This run uses the ASAP7 PDK with modified .lib files. The gates' delay, capacitance and power values were changed, so the results differ from those of the original ASAP7. The other PDK files (.lef, .gds, wire RC) are unchanged.

<file path="config.mk">
export PLATFORM = asap7
export DESIGN_NAME = int_src_cond
export DESIGN_NICKNAME = d
export VERILOG_FILES = /design/src/rtl/int_src_cond_pkg.sv /design/src/rtl/int_src_chan.sv /design/src/rtl/int_src_cond.sv
export SDC_FILE = /design/constraint.sdc
export NUM_CORES = 1
export LEC_CHECK = 0
export ABC_AREA = 1
export BC_NLDM_LIB_FILES = /design/modified/asap7sc7p5t_AO_RVT_FF_nldm_211120.lib /design/modified/asap7sc7p5t_INVBUF_RVT_FF_nldm_220122.lib /design/modified/asap7sc7p5t_OA_RVT_FF_nldm_211120.lib /design/modified/asap7sc7p5t_SIMPLE_RVT_FF_nldm_211120.lib /design/modified/asap7sc7p5t_SEQ_RVT_FF_nldm_220123.lib
export BUFFER_PORTS_ARGS = -buffer_cell BUFx4_ASAP7_75t_R
export CAP_MARGIN = 20
export CORE_ASPECT_RATIO = 1.4
export CORE_UTILIZATION = 35
export CORNER = BC
export CTS_BUF_LIST = BUFx16f_ASAP7_75t_R
export DETAILED_ROUTE_END_ITERATION = 6
export MAX_ROUTING_LAYER = M5
export PLACE_DENSITY_LB_ADDON = 0.2
export SKIP_CTS_REPAIR_TIMING = 1
export SYNTH_ARGS = -nofsm -noshare
export SYNTH_HDL_FRONTEND = slang
export SYNTH_SLANG_ARGS = --single-unit
</file>
<file path="constraint.sdc">
# times in ps, capacitances in fF
create_clock -name clk -period 150 [get_ports clk]
set_clock_uncertainty 10 [all_clocks]
set_input_delay 15 -clock clk [delete_from_list [all_inputs] [get_ports clk]]
set_output_delay 15 -clock clk [all_outputs]
set_load 0.5 [all_outputs]
</file>
<file path="src/rtl/int_src_cond_pkg.sv">
// int_src_cond_pkg: interrupt channel numbering shared with the arbiter,
// plus the default conditioning parameters for the interrupt sources.
package int_src_cond_pkg;

    // Channel codes as seen by the interrupt arbiter
    typedef enum logic [1:0] {
        IR_NONE = 2'd0,
        IR_CH1  = 2'd1,
        IR_CH2  = 2'd2,
        IR_CH3  = 2'd3
    } ir_ch_e;

    localparam int NUM_IR_CH           = 3;
    localparam int DEF_DEBOUNCE_CYCLES = 4;
    localparam int DEF_PULSE_LEN       = 2;
    localparam int DEF_CNT_W           = 8;

endpackage

</file>
<file path="src/rtl/int_src_chan.sv">
// int_src_chan: one interrupt source channel.
// Chain: 2-flop sync -> debounce -> rising-edge accept -> mask -> pulse stretch.
// Also keeps a saturating event counter and a sticky overrun flag.
// Ports: clk, CLR (async, active-high), btn (raw), mask, ovf_clr,
//        ir (request pulse), ovf (sticky overrun), evt_cnt (event count).
module int_src_chan
    import int_src_cond_pkg::*;
#(
    parameter int DEBOUNCE_CYCLES = DEF_DEBOUNCE_CYCLES,
    parameter int PULSE_LEN       = DEF_PULSE_LEN,
    parameter int CNT_W           = DEF_CNT_W
) (
    input  logic             clk,
    input  logic             CLR,
    input  logic             btn,
    input  logic             mask,
    input  logic             ovf_clr,
    output logic             ir,
    output logic             ovf,
    output logic [CNT_W-1:0] evt_cnt
);

    localparam int DBC_W  = $clog2(DEBOUNCE_CYCLES) + 1;
    localparam int PCNT_W = $clog2(PULSE_LEN + 1);

    localparam logic [DBC_W-1:0]  DBC_MAX = DBC_W'(DEBOUNCE_CYCLES - 1);
    localparam logic [PCNT_W-1:0] PLEN    = PCNT_W'(PULSE_LEN);
    localparam logic [CNT_W-1:0]  CNT_MAX = '1;

    logic              sync1;
    logic              sync2;
    logic              stable;
    logic              stable_nxt;
    logic [DBC_W-1:0]  dbc;
    logic [DBC_W-1:0]  dbc_nxt;
    logic [PCNT_W-1:0] pcnt;
    logic [PCNT_W-1:0] pcnt_nxt;
    logic              accept;
    logic              take;
    logic              overrun;

    always_comb begin
        stable_nxt = stable;
        dbc_nxt    = dbc;
        if (sync2 == stable) begin
            dbc_nxt = '0;
        end else if (dbc == DBC_MAX) begin
            stable_nxt = sync2;
            dbc_nxt    = '0;
        end else begin
            dbc_nxt = dbc + DBC_W'(1);
        end
    end

    // Accept on the same edge that stable flips 0->1
    assign accept  = stable_nxt & ~stable;
    assign take    = accept & ~mask;
    assign overrun = take & (pcnt != '0);

    // An event during an active pulse does not restart it
    always_comb begin
        pcnt_nxt = '0;
        if (pcnt != '0) begin
            pcnt_nxt = pcnt - PCNT_W'(1);
        end else if (take) begin
            pcnt_nxt = PLEN;
        end
    end

    always_ff @(posedge clk or posedge CLR) begin
        if (CLR) begin
            sync1   <= 1'b0;
            sync2   <= 1'b0;
            stable  <= 1'b0;
            dbc     <= '0;
            pcnt    <= '0;
            ir      <= 1'b0;
            ovf     <= 1'b0;
            evt_cnt <= '0;
        end else begin
            sync1  <= btn;
            sync2  <= sync1;
            stable <= stable_nxt;
            dbc    <= dbc_nxt;
            pcnt   <= pcnt_nxt;
            // Registered so the request edge is glitch-free
            ir     <= (pcnt_nxt != '0);
            if (overrun) begin
                ovf <= 1'b1;
            end else if (ovf_clr) begin
                ovf <= 1'b0;
            end
            if (take && (evt_cnt != CNT_MAX)) begin
                evt_cnt <= evt_cnt + CNT_W'(1);
            end
        end
    end

endmodule

</file>
<file path="src/rtl/int_src_cond.sv">
// int_src_cond: conditions three raw interrupt sources into request pulses.
// Ports: clk, CLR (async, active-high), btn_raw[2:0], mask[2:0], ovf_clr,
//        ir1/ir2/ir3 (requests), ovf[2:0] (sticky), evt_cnt1..3 (counts).
module int_src_cond
    import int_src_cond_pkg::*;
#(
    parameter int DEBOUNCE_CYCLES = DEF_DEBOUNCE_CYCLES,
    parameter int PULSE_LEN       = DEF_PULSE_LEN,
    parameter int CNT_W           = DEF_CNT_W
) (
    input  logic                 clk,
    input  logic                 CLR,
    input  logic [NUM_IR_CH-1:0] btn_raw,
    input  logic [NUM_IR_CH-1:0] mask,
    input  logic                 ovf_clr,
    output logic                 ir1,
    output logic                 ir2,
    output logic                 ir3,
    output logic [NUM_IR_CH-1:0] ovf,
    output logic [CNT_W-1:0]     evt_cnt1,
    output logic [CNT_W-1:0]     evt_cnt2,
    output logic [CNT_W-1:0]     evt_cnt3
);

    logic [NUM_IR_CH-1:0] ir_v;
    logic [CNT_W-1:0]     cnt_v [NUM_IR_CH];

    for (genvar i = 0; i < NUM_IR_CH; i++) begin : g_ch
        int_src_chan #(
            .DEBOUNCE_CYCLES (DEBOUNCE_CYCLES),
            .PULSE_LEN       (PULSE_LEN),
            .CNT_W           (CNT_W)
        ) u_chan (
            .clk     (clk),
            .CLR     (CLR),
            .btn     (btn_raw[i]),
            .mask    (mask[i]),
            .ovf_clr (ovf_clr),
            .ir      (ir_v[i]),
            .ovf     (ovf[i]),
            .evt_cnt (cnt_v[i])
        );
    end

    assign ir1      = ir_v[0];
    assign ir2      = ir_v[1];
    assign ir3      = ir_v[2];
    assign evt_cnt1 = cnt_v[0];
    assign evt_cnt2 = cnt_v[1];
    assign evt_cnt3 = cnt_v[2];

endmodule
</file>
<file path="asap7_excerpts/config.mk">
# From asap7/config.mk (excerpt)
# A value set with ?= is a default, which the design's own settings replace.
export DONT_USE_CELLS          = *x1p*_ASAP7* *xp*_ASAP7*
export DONT_USE_CELLS          += SDF* ICG*
export MIN_ROUTING_LAYER       ?= M2
export MIN_CLK_ROUTING_LAYER   ?= M4
export MAX_ROUTING_LAYER       ?= M7
</file>
<file path="asap7_excerpts/tech.lef">
# From asap7/lef/asap7_tech_1x_201209.lef (excerpt)
LAYER M1
  TYPE ROUTING ;
  DIRECTION VERTICAL ;
  PITCH 0.036 ;
  WIDTH 0.018 ;
END M1
LAYER M2
  TYPE ROUTING ;
  DIRECTION HORIZONTAL ;
  WIDTH 0.018 ;
  PITCH 0.045 0.036 ;
END M2
LAYER M3
  TYPE ROUTING ;
  DIRECTION VERTICAL ;
  PITCH 0.036 ;
  WIDTH 0.018 ;
END M3
LAYER M4
  TYPE ROUTING ;
  DIRECTION HORIZONTAL ;
  PITCH 0.048 ;
  WIDTH 0.024 ;
END M4
LAYER M5
  TYPE ROUTING ;
  DIRECTION VERTICAL ;
  PITCH 0.048 ;
  WIDTH 0.024 ;
END M5
LAYER M6
  TYPE ROUTING ;
  DIRECTION HORIZONTAL ;
  PITCH 0.064 ;
  WIDTH 0.032 ;
END M6
LAYER M7
  TYPE ROUTING ;
  DIRECTION VERTICAL ;
  PITCH 0.064 ;
  WIDTH 0.032 ;
  TYPE ROUTING ;
  DIRECTION VERTICAL ;
END M7
# From asap7/lef/asap7sc7p5t_28_R_1x_220121a.lef (excerpt)
SITE asap7sc7p5t
  CLASS CORE ;
  SIZE 0.054 BY 0.270 ;
END asap7sc7p5t
</file>
<file path="asap7_excerpts/setRC.tcl">
# From asap7/setRC.tcl (excerpt)
# Resistance in kohm and capacitance in fF, per um of wire. Final timing uses extracted values instead.
set_layer_rc -layer M2 -resistance 4.62311E-02 -capacitance 1.84542E-01
set_layer_rc -layer M3 -resistance 3.63251E-02 -capacitance 1.53955E-01
set_layer_rc -layer M4 -resistance 2.03083E-02 -capacitance 1.89434E-01
set_layer_rc -layer M5 -resistance 1.93005E-02 -capacitance 1.71593E-01
set_layer_rc -layer M6 -resistance 1.18619E-02 -capacitance 1.76146E-01
set_layer_rc -layer M7 -resistance 1.25311E-02 -capacitance 1.47030E-01
set_wire_rc -signal -resistance 3.23151E-02 -capacitance 1.73323E-01
set_wire_rc -clock -resistance 5.13971E-02 -capacitance 1.44549E-01
</file>
<file path="asap7_excerpts/modified/cells.lib">
/* Modified .lib (not the original ASAP7 values) */
/* An excerpt, not the whole library; the values are the modified ones that the flow read. It holds,
   for a selection of cell families, the type with the most total area after synthesis (run 1). It
   also covers part of the worst setup path after layout (run 1). Some of that path's arcs have
   their delay table, with only the index points near the path's slews and loads. Further tables are
   examples, with their first few index points only. Units and nominal conditions, the same in each
   file, are given once. Other cells, attributes and tables are omitted. */
/* /design/modified/asap7sc7p5t_AO_RVT_FF_nldm_211120.lib (modified) */
library (asap7sc7p5t_AO_RVT_FF_nldm_211120) {
  delay_model : table_lookup;
  capacitive_load_unit (1,ff);
  leakage_power_unit : "1pW";
  time_unit : "1ps";
  voltage_unit : "1V";
  nom_voltage : 0.77;
  lu_table_template (delay_template_7x7_x1) {
    variable_1 : input_net_transition;
    variable_2 : total_output_net_capacitance;
  }
  cell (AO21x1_ASAP7_75t_R) {
    area : 0.08748;
    leakage_power () {
      value : 110.72;
    }
    pin (Y) {
      direction : output;
      function : "(A1 * A2) + (B)";
      timing () {
        related_pin : "A1";
        timing_sense : positive_unate;
        timing_type : combinational;
        cell_rise (delay_template_7x7_x1) {
          index_1 ("5, 10");
          index_2 ("0.72, 1.44");
          values ( \
            "12.7977, 15.1586", \
            "13.709, 16.0737" \
          );
        }
      }
    }
    pin (A1) {
      direction : input;
      capacitance : 0.558007;
      rise_capacitance : 0.558007;
      fall_capacitance : 0.550437;
    }
    pin (A2) {
      direction : input;
      capacitance : 0.570756;
      rise_capacitance : 0.570756;
      fall_capacitance : 0.570601;
    }
    pin (B) {
      direction : input;
      capacitance : 0.571017;
      rise_capacitance : 0.564136;
      fall_capacitance : 0.571017;
    }
  }
}
/* /design/modified/asap7sc7p5t_INVBUF_RVT_FF_nldm_220122.lib (modified) */
library (asap7sc7p5t_INVBUF_RVT_FF_nldm_211120) {
  lu_table_template (delay_template_7x7_x1) {
    variable_1 : input_net_transition;
    variable_2 : total_output_net_capacitance;
  }
  cell (BUFx2_ASAP7_75t_R) {
    area : 0.0729;
    leakage_power () {
      value : 121.77;
    }
    pin (Y) {
      direction : output;
      function : "A";
    }
    pin (A) {
      direction : input;
      capacitance : 0.761695;
      rise_capacitance : 0.761695;
      fall_capacitance : 0.761252;
    }
  }
  cell (BUFx3_ASAP7_75t_R) {
    area : 0.08748;
    pin (Y) {
      direction : output;
      function : "A";
      timing () {
        related_pin : "A";
        timing_sense : positive_unate;
        timing_type : combinational;
        cell_rise (delay_template_7x7_x1) {
          index_1 ("10, 20, 40");
          index_2 ("1.44, 2.88, 5.76");
          values ( \
            "11.815, 13.2998, 15.898", \
            "14.243, 15.7455, 18.355", \
            "17.4573, 19.0157, 21.6545" \
          );
        }
      }
    }
    pin (A) {
      direction : input;
      capacitance : 0.915437;
      rise_capacitance : 0.915243;
      fall_capacitance : 0.915437;
    }
  }
  cell (INVx1_ASAP7_75t_R) {
    area : 0.04374;
    leakage_power () {
      value : 34.8993;
    }
    pin (Y) {
      direction : output;
      function : "!A";
      timing () {
        related_pin : "A";
        timing_sense : negative_unate;
        timing_type : combinational;
        cell_rise (delay_template_7x7_x1) {
          index_1 ("5, 10, 20");
          index_2 ("0.72, 1.44");
          values ( \
            "4.58177, 6.32393", \
            "5.88563, 7.80744", \
            "7.73084, 10.2836" \
          );
        }
      }
    }
    pin (A) {
      direction : input;
      capacitance : 0.806785;
      rise_capacitance : 0.80674;
      fall_capacitance : 0.806785;
    }
  }
}
/* /design/modified/asap7sc7p5t_OA_RVT_FF_nldm_211120.lib (modified) */
library (asap7sc7p5t_OA_RVT_FF_nldm_211120) {
  lu_table_template (delay_template_7x7_x1) {
    variable_1 : input_net_transition;
    variable_2 : total_output_net_capacitance;
  }
  power_lut_template (power_template_7x7_x1) {
    variable_1 : input_transition_time;
    variable_2 : total_output_net_capacitance;
  }
  cell (OAI21x1_ASAP7_75t_R) {
    area : 0.11664;
    leakage_power () {
      value : 123.626;
    }
    pin (Y) {
      direction : output;
      function : "(!A1 * !A2) + (!B)";
      timing () {
        related_pin : "A2";
        timing_sense : negative_unate;
        timing_type : combinational;
        cell_fall (delay_template_7x7_x1) {
          index_1 ("5, 10");
          index_2 ("0.72, 1.44, 2.88");
          values ( \
            "5.52663, 6.86276, 9.48213", \
            "6.3359, 7.76059, 10.3938" \
          );
        }
      }
      internal_power () {
        related_pin : "B";
        when : "(!A1 * A2)";
        rise_power (power_template_7x7_x1) {
          index_1 ("5, 10");
          index_2 ("0.72, 1.44");
          values ( \
            "0.399015, 0.40673", \
            "0.389771, 0.394427" \
          );
        }
      }
    }
    pin (A1) {
      direction : input;
      capacitance : 1.30117;
      rise_capacitance : 1.30117;
      fall_capacitance : 1.28617;
    }
    pin (A2) {
      direction : input;
      capacitance : 1.13287;
      rise_capacitance : 1.13149;
      fall_capacitance : 1.13287;
    }
    pin (B) {
      direction : input;
      capacitance : 1.44783;
      rise_capacitance : 1.44718;
      fall_capacitance : 1.44783;
    }
  }
}
/* /design/modified/asap7sc7p5t_SIMPLE_RVT_FF_nldm_211120.lib (modified) */
library (asap7sc7p5t_SIMPLE_RVT_FF_nldm_250407) {
  lu_table_template (delay_template_7x7) {
    variable_1 : input_net_transition;
    variable_2 : total_output_net_capacitance;
  }
  power_lut_template (power_template_7x7) {
    variable_1 : input_transition_time;
    variable_2 : total_output_net_capacitance;
  }
  cell (AND2x2_ASAP7_75t_R) {
    area : 0.08748;
    cell_leakage_power : 87.7339;
    leakage_power () {
      value : 87.7339;
    }
    pin (Y) {
      direction : output;
      function : "(A * B)";
      timing () {
        related_pin : "A";
        timing_sense : positive_unate;
        timing_type : combinational;
        cell_rise (delay_template_7x7) {
          index_1 ("5, 10");
          index_2 ("1.44, 2.88");
          values ( \
            "12.9006, 15.1096", \
            "13.7617, 15.9686" \
          );
        }
      }
    }
    pin (A) {
      direction : input;
      capacitance : 0.627735;
      rise_capacitance : 0.627735;
      fall_capacitance : 0.615202;
    }
    pin (B) {
      direction : input;
      capacitance : 0.640482;
      rise_capacitance : 0.639514;
      fall_capacitance : 0.640482;
    }
  }
  cell (NAND2x1_ASAP7_75t_R) {
    area : 0.08748;
    cell_leakage_power : 62.0694;
    leakage_power () {
      value : 62.0694;
    }
    pin (Y) {
      direction : output;
      function : "(!A) + (!B)";
      internal_power () {
        related_pin : "B";
        rise_power (power_template_7x7) {
          index_1 ("5, 10, 20");
          index_2 ("0.72, 1.44, 2.88");
          values ( \
            "0.238273, 0.260509, 0.280855", \
            "0.217319, 0.236611, 0.259051", \
            "0.209911, 0.221452, 0.236936" \
          );
        }
      }
    }
    pin (A) {
      direction : input;
      capacitance : 1.17609;
      rise_capacitance : 1.17609;
      fall_capacitance : 1.13939;
    }
    pin (B) {
      direction : input;
      capacitance : 1.1778;
      rise_capacitance : 1.17604;
      fall_capacitance : 1.1778;
    }
  }
  cell (NAND2x2_ASAP7_75t_R) {
    area : 0.1458;
    pin (Y) {
      direction : output;
      function : "(!A) + (!B)";
      timing () {
        related_pin : "B";
        timing_sense : negative_unate;
        timing_type : combinational;
        cell_rise (delay_template_7x7) {
          index_1 ("5, 10, 20");
          index_2 ("5.76, 11.52");
          values ( \
            "8.70317, 14.1175", \
            "9.83605, 15.2865", \
            "12.1926, 17.661" \
          );
        }
      }
    }
    pin (A) {
      direction : input;
      capacitance : 2.28801;
      rise_capacitance : 2.28801;
      fall_capacitance : 2.21945;
    }
    pin (B) {
      direction : input;
      capacitance : 2.42172;
      rise_capacitance : 2.41757;
      fall_capacitance : 2.42172;
    }
  }
  cell (NOR2x1_ASAP7_75t_R) {
    area : 0.08748;
    cell_leakage_power : 81.195;
    leakage_power () {
      value : 81.195;
    }
    pin (Y) {
      direction : output;
      function : "(!A * !B)";
    }
    pin (A) {
      direction : input;
      capacitance : 1.06765;
      rise_capacitance : 1.0317;
      fall_capacitance : 1.06765;
    }
    pin (B) {
      direction : input;
      capacitance : 1.08211;
      rise_capacitance : 1.08211;
      fall_capacitance : 1.08019;
    }
  }
  cell (NOR2x2_ASAP7_75t_R) {
    area : 0.1458;
    pin (Y) {
      direction : output;
      function : "(!A * !B)";
      timing () {
        related_pin : "B";
        timing_sense : negative_unate;
        timing_type : combinational;
        cell_fall (delay_template_7x7) {
          index_1 ("40, 80");
          index_2 ("2.88, 5.76");
          values ( \
            "11.1341, 15.301", \
            "14.2827, 19.7775" \
          );
        }
      }
    }
    pin (A) {
      direction : input;
      capacitance : 2.06614;
      rise_capacitance : 1.998;
      fall_capacitance : 2.06614;
    }
    pin (B) {
      direction : input;
      capacitance : 2.18205;
      rise_capacitance : 2.18205;
      fall_capacitance : 2.17791;
    }
  }
  cell (OR2x2_ASAP7_75t_R) {
    area : 0.08748;
    cell_leakage_power : 179.422;
    leakage_power () {
      value : 179.422;
    }
    pin (Y) {
      direction : output;
      function : "(A) + (B)";
      timing () {
        related_pin : "A";
        timing_sense : positive_unate;
        timing_type : combinational;
        cell_rise (delay_template_7x7) {
          index_1 ("5, 10, 20");
          index_2 ("1.44, 2.88, 5.76");
          values ( \
            "10.8556, 12.6456, 15.8012", \
            "12.0417, 13.8271, 16.9886", \
            "14.2773, 16.0626, 19.2157" \
          );
        }
      }
    }
    pin (A) {
      direction : input;
      capacitance : 0.757837;
      rise_capacitance : 0.741195;
      fall_capacitance : 0.757837;
    }
    pin (B) {
      direction : input;
      capacitance : 0.755095;
      rise_capacitance : 0.755095;
      fall_capacitance : 0.754342;
    }
  }
  cell (TIEHIx1_ASAP7_75t_R) {
    area : 0.04374;
    cell_leakage_power : 0.882143;
    leakage_power () {
      value : 0.882143;
    }
    pin (H) {
      direction : output;
      function : "1";
    }
  }
  cell (XOR2x2_ASAP7_75t_R) {
    area : 0.16038;
    cell_leakage_power : 170.338;
    leakage_power () {
      value : 170.338;
    }
    pin (Y) {
      direction : output;
      function : "(A * !B) + (!A * B)";
      timing () {
        related_pin : "A";
        timing_sense : non_unate;
        timing_type : combinational;
        cell_rise (delay_template_7x7) {
          index_1 ("5, 10");
          index_2 ("1.44, 2.88, 5.76");
          values ( \
            "20.4197, 22.705, 26.5953", \
            "21.7168, 24.0057, 27.8952" \
          );
        }
      }
    }
    pin (A) {
      direction : input;
      capacitance : 1.21491;
      rise_capacitance : 1.12084;
      fall_capacitance : 1.21491;
    }
    pin (B) {
      direction : input;
      capacitance : 1.31972;
      rise_capacitance : 1.31972;
      fall_capacitance : 1.31174;
    }
  }
}
/* /design/modified/asap7sc7p5t_SEQ_RVT_FF_nldm_220123.lib (modified) */
library (asap7sc7p5t_SEQ_RVT_FF_nldm_220123) {
  lu_table_template (delay_template_7x7) {
    variable_1 : input_net_transition;
    variable_2 : total_output_net_capacitance;
  }
  power_lut_template (passive_power_template_7x1) {
    variable_1 : input_transition_time;
  }
  cell (DFFASRHQNx1_ASAP7_75t_R) {
    area : 0.37908;
    leakage_power () {
      value : 293.633;
    }
    pin (QN) {
      direction : output;
      function : "IQN";
      timing () {
        related_pin : "CLK";
        timing_sense : non_unate;
        timing_type : rising_edge;
        cell_rise (delay_template_7x7) {
          index_1 ("5, 10, 20, 40");
          index_2 ("1.44, 2.88, 5.76");
          values ( \
            "40.4758, 46.3054, 55.9834", \
            "42.001, 47.8334, 57.5094", \
            "44.7092, 50.5411, 60.2201", \
            "48.6359, 54.4694, 64.1477" \
          );
        }
      }
    }
    pin (CLK) {
      direction : input;
      capacitance : 0.558499;
      rise_capacitance : 0.558499;
      fall_capacitance : 0.558283;
      internal_power () {
        when : "(!D * !RESETN * !SETN * !QN)";
        rise_power (passive_power_template_7x1) {
          index_1 ("5, 10, 20");
          values ( \
            "0.371295, 0.365923, 0.360719" \
          );
        }
      }
    }
    pin (D) {
      direction : input;
      capacitance : 0.692006;
      rise_capacitance : 0.692006;
      fall_capacitance : 0.688767;
    }
    pin (RESETN) {
      direction : input;
      capacitance : 0.891229;
      rise_capacitance : 0.891229;
      fall_capacitance : 0.888336;
    }
    pin (SETN) {
      direction : input;
      capacitance : 1.29255;
      rise_capacitance : 1.28994;
      fall_capacitance : 1.29255;
    }
    ff (IQN,IQNN) {
      clear : "!SETN";
      clocked_on : "CLK";
      next_state : "!D";
      preset : "!RESETN";
    }
  }
}
</file>
Results with the modified .lib:
* The excerpt's cells in the synthesized netlist (run 1)
** Cells by type
- DFFASRHQNx1 :: number 54, total area 20.470 µm²
- NAND2x1 :: number 61, total area 5.336 µm²
- OAI21x1 :: number 28, total area 3.266 µm²
- NOR2x1 :: number 35, total area 3.062 µm²
- XOR2x2 :: number 12, total area 1.925 µm²
- INVx1 :: number 43, total area 1.881 µm²
- NAND2x2 :: number 9, total area 1.312 µm²
- NOR2x2 :: number 9, total area 1.312 µm²
- AO21x1 :: number 5, total area 0.437 µm²
- BUFx2 :: number 3, total area 0.219 µm²
- AND2x2 :: number 2, total area 0.175 µm²
- OR2x2 :: number 2, total area 0.175 µm²
- TIEHIx1 :: number 1, total area 0.044 µm²
- types not in the excerpt (14) :: number 36, total area 4.491 µm²
- total :: number 300, total area 44.104 µm²

* Slew, load and delay along the final worst setup path (run 1)
With extracted wires. A load is pins plus wire; the timer also models wire resistance, so a delay can differ from the table's value at that load.
** Launch
- Kind :: register -> register
- Launch clock arrival :: 31.9 ps
** Arcs
- DFFASRHQNx1 :: arc CLK->QN, edges rise->rise, input wire delay 0.0 ps, slew at the input 10.3 ps, fanout 4, load 5.42 fF, cell delay 56.2 ps, arrival at the output 88.1 ps
- NOR2x2 :: arc B->Y, edges rise->fall, input wire delay 0.4 ps, slew at the input 43.1 ps, fanout 3, load 4.57 fF, cell delay 13.7 ps, arrival at the output 102.2 ps
- NAND2x2 :: arc B->Y, edges fall->rise, input wire delay 0.4 ps, slew at the input 17.3 ps, fanout 6, load 8.15 fF, cell delay 13.5 ps, arrival at the output 116.1 ps
- BUFx3 :: arc A->Y, edges rise->rise, input wire delay 0.8 ps, slew at the input 21.9 ps, fanout 1, load 1.28 fF, cell delay 14.4 ps, arrival at the output 131.2 ps
- OAI21x1 :: arc A2->Y, edges rise->fall, input wire delay 0.1 ps, slew at the input 5.8 ps, fanout 1, load 1.41 fF, cell delay 6.9 ps, arrival at the output 138.3 ps
- NAND2x1 :: arc B->Y, edges fall->rise, input wire delay 0.1 ps, slew at the input 12.4 ps, fanout 1, load 1.32 fF, cell delay 7.1 ps, arrival at the output 145.5 ps
- NAND2x1 :: arc B->Y, edges rise->fall, input wire delay 0.1 ps, slew at the input 9.2 ps, fanout 1, load 1.24 fF, cell delay 5.1 ps, arrival at the output 150.8 ps
- NAND2x1 :: arc A->Y, edges fall->rise, input wire delay 0.1 ps, slew at the input 7.3 ps, fanout 1, load 0.74 fF, cell delay 6.0 ps, arrival at the output 156.8 ps
** End of the path
- Arrival :: 156.9 ps
- Required time :: 158.5 ps
- Slack :: 1.6 ps

Results with the modified .lib:
==> results of run 1 <==
==> cell type report <==
type                            instances  area (um^2)  area share (%)
Multi-Input combinational cell        187         20.6            33.8
Sequential cell                        54         20.5            33.6
Timing Repair Buffer                  107         10.0            16.5
Inverter                               55         2.84            4.67
Tap cell                               96         2.80            4.60
Tie cell                               54         2.36            3.88
Clock buffer                            5         1.60            2.63
Clock inverter                          3        0.146           0.240
==> cell usage after synthesis, drive strengths merged <==
library cell  count
OAI22             1
NOR2             44
DFFASRHQN        54
OA21              1
NOR3              4
AND2              2
XNOR2             1
AOI21             3
OAI21            28
BUF               4
OR2               2
NAND2            70
INV              55
XOR2             13
NAND3            10
AO21              7
TIEHI             1
==> power groups by stage <==
| stage | Combinational [mW] | Clock, mW | Sequential (mW) |
|---|---|---|---|
| 6_report | 0.755 | 0.720 | 0.618 |
| 5_1_grt | 0.785 | 0.742 | 0.623 |
| 4_1_cts | 0.619 | 0.729 | 0.626 |
| 3_5_place_dp | 0.617 | 0 | 0.633 |
| 3_3_place_gp | 0.616 | 0 | 0.631 |
| 2_1_floorplan | 0.389 | 0 | 0.648 |
==> worst max-delay path by stage <==
stage	cells past startpoint	end	startpoint	slack (ps)
floorplan	6	g_ch[0].u_chan.evt_cnt[0]$_DFFE_PP0P_	g_ch[0].u_chan.evt_cnt[0]$_DFFE_PP0P_	0.9
global placement	6	g_ch[0].u_chan.evt_cnt[3]$_DFFE_PP0P_	g_ch[0].u_chan.evt_cnt[0]$_DFFE_PP0P_	3
detailed placement	6	g_ch[0].u_chan.evt_cnt[3]$_DFFE_PP0P_	g_ch[0].u_chan.evt_cnt[0]$_DFFE_PP0P_	0.7
CTS	3	evt_cnt3[4]	g_ch[2].u_chan.evt_cnt[4]$_DFFE_PP0P_	-6
global route	7	g_ch[0].u_chan.evt_cnt[5]$_DFFE_PP0P_	g_ch[0].u_chan.evt_cnt[0]$_DFFE_PP0P_	-3
finish	7	g_ch[0].u_chan.evt_cnt[5]$_DFFE_PP0P_	g_ch[0].u_chan.evt_cnt[0]$_DFFE_PP0P_	2
==> worst min-delay path, cell delays in order <==
cell	delay, ps
BUFx4	14
INVx1	6
BUFx6f	27
==> registers in the layout (all words and copies together), names as in the netlist <==
name,cells
g_ch.u_chan.sync1,3
g_ch.u_chan.ir,3
g_ch.u_chan.stable,3
g_ch.u_chan.pcnt,6
g_ch.u_chan.evt_cnt,24
g_ch.u_chan.ovf,3
g_ch.u_chan.sync2,3
g_ch.u_chan.dbc,9
==> kinds of logic (layout without fill, tap and decap cells) <==
| logic type | after synthesis | in the layout | synth area share, % |
|---|---|---|---|
| xor gates and xnor gates | 14 | 14 | 5.12 |
| AOI/OAI and AO/OA | 40 | 40 | 10.2 |
| buffers and inverters | 59 | 170 | 6.98 |
| DFF | 54 | 54 | 46.4 |
| other | 1 | 54 | 0.0992 |
| and+or+nand+nor | 132 | 133 | 31.2 |
==> metal layers <==
metal	GRT usage, %	share of wire, %
M7	-	0
M3	11.1	52
M2	10.4	41
M4	1.49	4.1
M5	2.02	3.0
M6	-	0
==> results by group, run 1 <==
Floorplan
  • Full die area: 176 um^2
  • I/O pins: 39
  • Die X: 11.5 um
  • Die H: 15.3 um
  • Row count: 48
  • Starting Density: 36.0%
  • Core Box Area: 122 um^2

Routing
  • DRT iter0 DRCs: 60
  • Router iterations before antenna repair: 3
  • DRC errors left: 0
  • WL/cell: 1.31 um
  • Detail Route M3 WL: 382 um
  • Routed Antenna Nets: 0
  • Via count: 2803
  • Routed WL: 734 um
  • DRT M2 WL: 298 um
  • M4 WL: 30 um
  • Avg Vias per Cell: 5.00

Logic synthesis
  • Synth Instances: 300
  • Ys Warns: 1
  • Post-Syn Area: 44.1 um^2
  • Post-synthesis sequential area ratio: 46.4%
  • Unique masters post-synth: 27
  • Dominant cell type by area after synthesis: DFFASRHQNx1
  • Flops & latches, synth: 54
  • Post-synth top area share: 46.4%
  • Ranking of synthesized cells by area: DFFASRHQNx1, NAND2x1, OAI21x1
  • Avg Inst Size Synth: 0.147 um^2

Power
  • Worst vdd ir: 11.5 mV
  • Clock network fraction of design power: 34.4%
  • Power after layout: 2.09 mW
  • Sw Pwr: 0.614 mW
  • Leak: 44.9 nW
  • Switching part of the total: 29.3%
  • Gate power share: 36.1%
  • Power Internal: 1.48 mW
  • Seq pwr share: 29.5%
  • PD cells: 34400 nW/um^2

Job
  • Max cap viols: 0

Finish
  • Number of fill cells: 692
  • Final core utilization: 49.7%
  • Finished Cell Area: 60.9 um^2
  • Most common cell after layout, fill and taps aside: NAND2x1
  • Filler-free cell count of the finished design: 561
  • Fin nets: 473
  • N_diodes: 0
  • Share of layout cells above drive strength 1: 37.2%
  • Most frequent cells in the layout: NAND2x1, DFFASRHQNx1, TIEHIx1
  • Area grow syn2layout: 38.0%

STA
  • Final Hold Viols: 4
  • Slew HR: 77.4%
  • Final Hold Slack: -1.89 ps
  • Worst Max-Slew Pin Slew: 72.4 ps
  • Pins Over Slew Limit: 0
  • Achievable frequency: 6740 MHz
  • Total negative slack: 0 ps
  • Final Setup Violations: 0
  • Tcrit/Tclk final: 98.9%
  • Setup ws final: 1.60 ps
  • Min cycle time layout: 148 ps
  • RSZ-0062 raised after global routing: true

Setup path
  • Crit path required time: 158 ps
  • WP buf/inv: 1
  • Worst r2r dst: g_ch[0].u_chan.evt_cnt[5]$_DFFE_PP0P_
  • Slowest Stage Delay on Critical Path: 56 ps
  • R2R Setup Slk: 2 ps
  • Setup CP Type: flop to flop
  • Top delay family on crit path: flip-flops
  • Reg2reg start: g_ch[0].u_chan.evt_cnt[0]$_DFFE_PP0P_
  • Critical path's slowest cell: DFFASRHQNx1
  • Cell with the most instances on the worst path: NAND2x1
  • Critical Path Sink Type: flop
  • Critical-path cell list: NOR2x2 > NAND2x2 > BUFx3 > OAI21x1 > NAND2x1 > NAND2x1 > NAND2x1
  • Critical Path Fanout Max: 6
  • R2R cell count: 7
  • CP arrival: 157 ps
  • Startpoint type of the worst setup path: flop

Place
  • Post-Place Setup Slack: 0.743 ps
  • # port buffers: 38
  • Final HPWL DP: 518 um
  • Placed cell area: 54.7 um^2
  • DP Cell Count: 504
  • RePlAce Congestion: 0.534

Clocking
  • Cts bufs inserted: 5
  • Clk buf depth: 2
  • Clock tree root buffer cell: BUFx16f
  • CTS H-tree depth: 2
  • CTS tree: built
  • Clock transition at path regs: 10 ps
  • Clock sinks: 54
  • Worst-Skew Late Latency: 32 ps

GRT
  • Vias in the first global route: 2656
  • Largest net degree at the start of global routing: 55
  • Total congestion overflow: 0
  • Total GRT Usage: 6.69%
  • Global-route wire length before repair: 1170 um

Run status
  • Failing checks: negative hold slack
  • Status: finished with violations

Hold path
  • Hold WC Path Type: input pin to asynchronous set/reset pin
(Power assumes the default switching activity.)
==> run 2: changes to the inputs <==
==> constraint.sdc (replaced) <==
# times in ps, capacitances in fF
create_clock -name clk -period 170 [get_ports clk]
set_clock_uncertainty 10 [all_clocks]
set_input_delay 17 -clock clk [delete_from_list [all_inputs] [get_ports clk]]
set_output_delay 17 -clock clk [all_outputs]
set_load 0.5 [all_outputs]
Results with the modified .lib:
==> run 2 against run 1 <==
  * The run now ends clean
  * Final area is 8.0% lower
  * Final cell count is 9.3% lower
  * Setup slack better by 12 ps
  * Sequential power is 8.9% lower
  * Sequential cell count stayed put
  * Die area stayed put
  * Routed wire length is 9.8% lower
  * Non-clock buffer count is 50 lower
  * Global-route usage is 0.16 points lower
  * Sequential share of layout area is 2.9 points higher
  * Critical path type is now flop to output port
  * Highest routed layer unchanged
==> results by group, run 2 (same netlist as run 1, synthesis figures left out) <==
Run status
  • Status: finished clean

STA
  • Final Hold Viols: 0
  • Total negative slack: 0 ps
  • RSZ-0062 raised after global routing: false
  • Min cycle time layout: 157 ps
  • Tcrit/Tclk final: 92.1%
  • Worst Max-Slew Pin Slew: 77.9 ps
  • Slew HR: 75.7%
  • Pins Over Slew Limit: 0
  • Final Setup Violations: 0
  • Final Hold Slack: 0.145 ps
  • Achievable frequency: 6390 MHz

Clocking
  • Clock transition at path regs: 10 ps
  • Cts bufs inserted: 5
  • Worst-Skew Late Latency: 31 ps
  • CTS H-tree depth: 2
  • CTS tree: built
  • Clk buf depth: 2
  • Clock tree root buffer cell: BUFx16f
  • Clock sinks: 54

Power
  • Gate power share: 28.7%
  • Seq pwr share: 33.7%
  • Sw Pwr: 0.503 mW
  • Switching part of the total: 30.1%
  • Clock network fraction of design power: 37.7%
  • Power after layout: 1.67 mW
  • Power Internal: 1.17 mW
  • Worst vdd ir: 11.3 mV
  • Leak: 35.2 nW
  • PD cells: 29900 nW/um^2

Setup path
  • Startpoint type of the worst setup path: flop
  • Worst r2r dst: g_ch[1].u_chan.evt_cnt[0]$_DFFE_PP0P_
  • Crit path required time: 143 ps
  • Reg2reg start: g_ch[1].u_chan.evt_cnt[0]$_DFFE_PP0P_
  • R2R cell count: 5
  • Critical Path Fanout Max: 4
  • Critical Path Sink Type: output port
  • R2R Setup Slk: 18 ps
  • Setup CP Type: flop to output port
  • CP arrival: 130 ps

Finish
  • Finished Cell Area: 56.0 um^2
  • Fin nets: 422
  • Area grow syn2layout: 27.0%
  • N_diodes: 0
  • Share of layout cells above drive strength 1: 27.6%
  • Leading registers by flop count: g_ch.u_chan.evt_cnt: 24 flops, g_ch.u_chan.dbc: 9 flops, g_ch.u_chan.pcnt: 6 flops
  • Most frequent cells in the layout: NAND2x1, DFFASRHQNx1, TIEHIx1
  • Largest register by flop count: g_ch.u_chan.evt_cnt
  • Most common cell after layout, fill and taps aside: NAND2x1
  • Max FFs per register: 24

Place
  • # port buffers: 38
  • Placed cell area: 53.5 um^2
  • RePlAce Congestion: 0.520
  • Final HPWL DP: 504 um

GRT
  • GR peak layer: M2
  • Largest net degree at the start of global routing: 55
  • M2 Track Usage GR: 10.6%
  • Total GRT Usage: 6.53%
  • Routing usage on M3: 10.3%
  • Total congestion overflow: 0
  • Global-route wire length before repair: 1150 um
  • Vias in the first global route: 2572
  • Routing usage on M4: 1.65%

Floorplan
  • Full die area: 176 um^2
  • Die X: 11.5 um
  • Starting Density: 36.0%
  • Row count: 48
  • Core Box Area: 122 um^2
  • I/O pins: 39
  • Die H: 15.3 um

Hold path
  • Hold WC Path Type: input pin to asynchronous set/reset pin

Routing
  • WL/cell: 1.30 um
  • Avg Vias per Cell: 5.09
  • DRC errors left: 0
  • Detail Route M3 WL: 343 um
  • Routed WL: 662 um
  • DRT M2 WL: 257 um
  • DRT iter0 DRCs: 71
  • Router iterations before antenna repair: 3
  • M4 WL: 37 um
  • Routed Antenna Nets: 0
  • Via count: 2590

Job
  • Max cap viols: 0
==> run 2: cell count changes in the layout (fill, tap and decap cells not counted) <==
cell     delta
BUFx2       -1
BUFx3      -45
BUFx4       +1
BUFx4f      -1
BUFx6f      -4
INVx1       +8
INVx2      -10
INVx3       +1
NAND2x1     -1
==> run 2: final cells by class <==
class | instances | area (um^2)
clock buffers | 5 | 1.60
clock inverters | 2 | 0.117
fillers | 638 | 66.5
inverters | 55 | 2.71
multi-input cells | 186 | 20.5
flip-flops and latches | 54 | 20.5
well taps | 96 | 2.80
tie cells | 54 | 2.36
repair buffers | 57 | 5.44
==> run 2: metal layers <==
metal	vias to the layer above	share of wire, %
M1	1062	-
M2	1437	39
M3	70	52
M4	21	5.6
M5	0	3.5
M6	0	0
M7	-	0
==> run 2: power by group through the flow <==
stage | clock network, mW | logic [mW] | registers (mW)
final | 0.630 | 0.479 | 0.563
after global routing | 0.653 | 0.500 | 0.568
after CTS | 0.641 | 0.475 | 0.564
after detailed placement | 0 | 0.473 | 0.571
after global placement | 0 | 0.472 | 0.569
after floorplan | 0 | 0.343 | 0.572
==> run 2: critical path, cell delays in order, from the launching register on <==
cell and delay, ps:
DFFASRHQNx1 55, INVx1 22, BUFx4 21
==> run 2: per-stage QoR <==
| step | setup slack (ps) | std cells | util [%] |
|---|---|---|---|
| floorplan | 20.9 | 353 | - |
| global placement | 19.1 | 491 | 43.7 |
| detailed placement | 18.0 | 491 | 43.7 |
| CTS | 10.9 | 498 | 45.1 |
| global route | 9.10 | 509 | 45.7 |
| finish | 13.5 | 509 | 45.7 |
==> run 2: worst max path at each step <==
stage | startpoint | cells past startpoint | to
6_report | g_ch[2].u_chan.evt_cnt[3]$_DFFE_PP0P_ | 2 | evt_cnt3[3]
5_1_grt | g_ch[2].u_chan.evt_cnt[3]$_DFFE_PP0P_ | 2 | evt_cnt3[3]
3_5_place_dp | g_ch[1].u_chan.evt_cnt[0]$_DFFE_PP0P_ | 5 | g_ch[1].u_chan.evt_cnt[0]$_DFFE_PP0P_
3_3_place_gp | g_ch[1].u_chan.evt_cnt[0]$_DFFE_PP0P_ | 5 | g_ch[1].u_chan.evt_cnt[0]$_DFFE_PP0P_
4_1_cts | g_ch[2].u_chan.evt_cnt[3]$_DFFE_PP0P_ | 2 | evt_cnt3[3]
2_1_floorplan | g_ch[0].u_chan.evt_cnt[0]$_DFFE_PP0P_ | 6 | g_ch[0].u_chan.evt_cnt[0]$_DFFE_PP0P_
==> run 3: changes to the inputs <==
--- a/config.mk
+++ b/config.mk
@@ -15,8 +15,9 @@
 export CTS_BUF_LIST = BUFx16f_ASAP7_75t_R
 export DETAILED_ROUTE_END_ITERATION = 6
 export MAX_ROUTING_LAYER = M5
-export PLACE_DENSITY_LB_ADDON = 0.2
+export PLACE_DENSITY = 0.52
 export SKIP_CTS_REPAIR_TIMING = 1
+export SLEW_MARGIN = 30
 export SYNTH_ARGS = -nofsm -noshare
 export SYNTH_HDL_FRONTEND = slang
 export SYNTH_SLANG_ARGS = --single-unit
Results with the modified .lib:
==> run 3 against run 2 <==
  * The flow now finishes with violations (negative hold slack)
  * Clock power rose by 1%
  * Routed wire length rose by 3.3%
  * Die area unchanged
  * Final area hardly changed
  * Register-to-register slack got worse by 8 ps
  * Sequential cell count stayed put
  * Count of clock-buffer cells in the layout did not move
  * Final cell count unchanged
  * Maximum frequency decreased by 2.3%
  * Setup slack got worse by 3.6 ps
  * Sequential share of layout area about the same
  * Critical endpoint is now g_ch[0].u_chan.evt_cnt[3]$_DFFE_PP0P_
  * Largest power group unchanged
  * Highest routed layer unchanged
==> results by group, run 3 (same netlist as run 1, synthesis figures left out) <==
Run status
  • Status: finished with violations
  • Failing checks: negative hold slack

Finish
  • Most frequent cells in the layout: NAND2x1, DFFASRHQNx1, TIEHIx1
  • Number of fill cells: 674
  • Fin nets: 421
  • Max FFs per register: 24
  • Final core utilization: 45.7%
  • Share of layout cells above drive strength 1: 27.4%
  • Most common cell after layout, fill and taps aside: NAND2x1
  • Seq. cell area: 20.5 um^2
  • Largest register by flop count: g_ch.u_chan.evt_cnt
  • Multi-input gate area: 20.5 um^2
  • Leading registers by flop count: g_ch.u_chan.evt_cnt: 24 flops, g_ch.u_chan.dbc: 9 flops, g_ch.u_chan.pcnt: 6 flops
  • N_diodes: 0
  • Area grow syn2layout: 26.9%

STA
  • Pins Over Slew Limit: 0
  • Total negative slack: 0 ps
  • Min cycle time layout: 160 ps
  • Final Hold Slack: -1.02 ps
  • Achievable frequency: 6240 MHz
  • Worst Max-Slew Pin Slew: 61.3 ps
  • RSZ-0062 raised after global routing: false
  • Final Setup Violations: 0
  • Final Hold Viols: 5
  • Slew HR: 80.8%
  • Tcrit/Tclk final: 94.2%

Routing
  • Router iterations before antenna repair: 3
  • Via count: 2601
  • DRC errors left: 0
  • WL/cell: 1.34 um
  • Routed Antenna Nets: 0
  • DRT iter0 DRCs: 30
  • Routed WL: 684 um
  • Avg Vias per Cell: 5.11

Clocking
  • Clock transition at path regs: 11 ps
  • Cts bufs inserted: 5
  • CTS tree: built
  • CTS H-tree depth: 2
  • Clk buf depth: 2
  • Clock sinks: 54
  • Clock tree root buffer cell: BUFx16f
  • Worst-Skew Late Latency: 31 ps

Setup path
  • CP arrival: 168 ps
  • Setup CP Type: flop to flop
  • Crit path required time: 178 ps
  • Critical Path Fanout Max: 8
  • Startpoint type of the worst setup path: flop
  • Critical Path Sink Type: flop

Floorplan
  • Die H: 15.3 um
  • Full die area: 176 um^2
  • Core Box Area: 122 um^2
  • Starting Density: 36.0%
  • Row count: 48
  • I/O pins: 39
  • Die X: 11.5 um

GRT
  • Total congestion overflow: 0
  • Routing usage on M3: 10.6%
  • Vias in the first global route: 2554
  • Largest net degree at the start of global routing: 39
  • M2 Track Usage GR: 10.9%
  • Total GRT Usage: 6.70%
  • GR peak layer: M2
  • Global-route wire length before repair: 1170 um
  • Routing usage on M4: 1.67%

Place
  • Final HPWL DP: 514 um
  • RePlAce Congestion: 0.531
  • # port buffers: 38

Power
  • Leak: 35.1 nW
  • PD cells: 30000 nW/um^2
  • Worst vdd ir: 11.1 mV

Hold path
  • Hold WC Path Type: input pin to asynchronous set/reset pin

Job
  • Max cap viols: 0
-- run 3: cell count changes in the layout (fill, tap and decap cells not counted), sizes merged --
cell | before | now
INV | 57 | 58
BUF | 62 | 61
-- run 3: routing by layer --
layer | wire length [um] | vias to the layer above
M7 | 0 | -
M3 | 346 | 63
M6 | 0 | 0
M4 | 31 | 23
M5 | 23 | 0
M2 | 283 | 1454
M1 | - | 1061
-- run 3: worst paths after layout --
path	slack, ps	endpoint	start	cells past startpoint
setup / recovery	10	g_ch[0].u_chan.evt_cnt[3]$_DFFE_PP0P_	g_ch[0].u_chan.evt_cnt[0]$_DFFE_PP0P_	6
max in group asynchronous	128	g_ch[1].u_chan.sync2$_DFF_PP0_	CLR	3
hold reg to reg	21	g_ch[0].u_chan.sync2$_DFF_PP0_	g_ch[0].u_chan.sync1$_DFF_PP0_	1
hold / removal	-1	g_ch[2].u_chan.evt_cnt[6]$_DFFE_PP0P_	CLR	3
setup reg to reg	10	g_ch[0].u_chan.evt_cnt[3]$_DFFE_PP0P_	g_ch[0].u_chan.evt_cnt[0]$_DFFE_PP0P_	6
min in group clk	0.9	g_ch[1].u_chan.sync1$_DFF_PP0_	btn_raw[1]	3
-- run 3: worst max-delay path: stages, from the launching register on --
cell and delay (ps):
DFFASRHQNx1 56, NOR2x2 16, NAND2x2 15, NOR2x2 17, NOR2x2 16, NAND2x1 7, NAND2x1 5
-- run 3: final cells by class --
cell class,instances,share of cell area [%]
multi-input combinational,186,36.6
sequential,54,36.6
timing repair buffer,56,9.58
tap,96,5.00
inverter,55,4.84
tie,54,4.22
clock buffer,5,2.86
clock inverter,3,0.286
-- run 3: through the flow --
step	setup slack (ps)	power [mW]	cell area (um^2)	cells
after detailed placement	11.6	1.05	53.5	491
after global placement	14.0	1.04	53.5	491
after CTS	10.5	1.69	55.3	499
final	9.86	1.68	56.0	509
after floorplan	20.9	0.915	46.4	353
after global routing	3.55	1.73	56.0	509
-- run 3: where the power goes --
group          internal (mW)  switching, mW
registers              0.472         0.0916
clock network          0.433          0.205
logic                  0.266          0.214
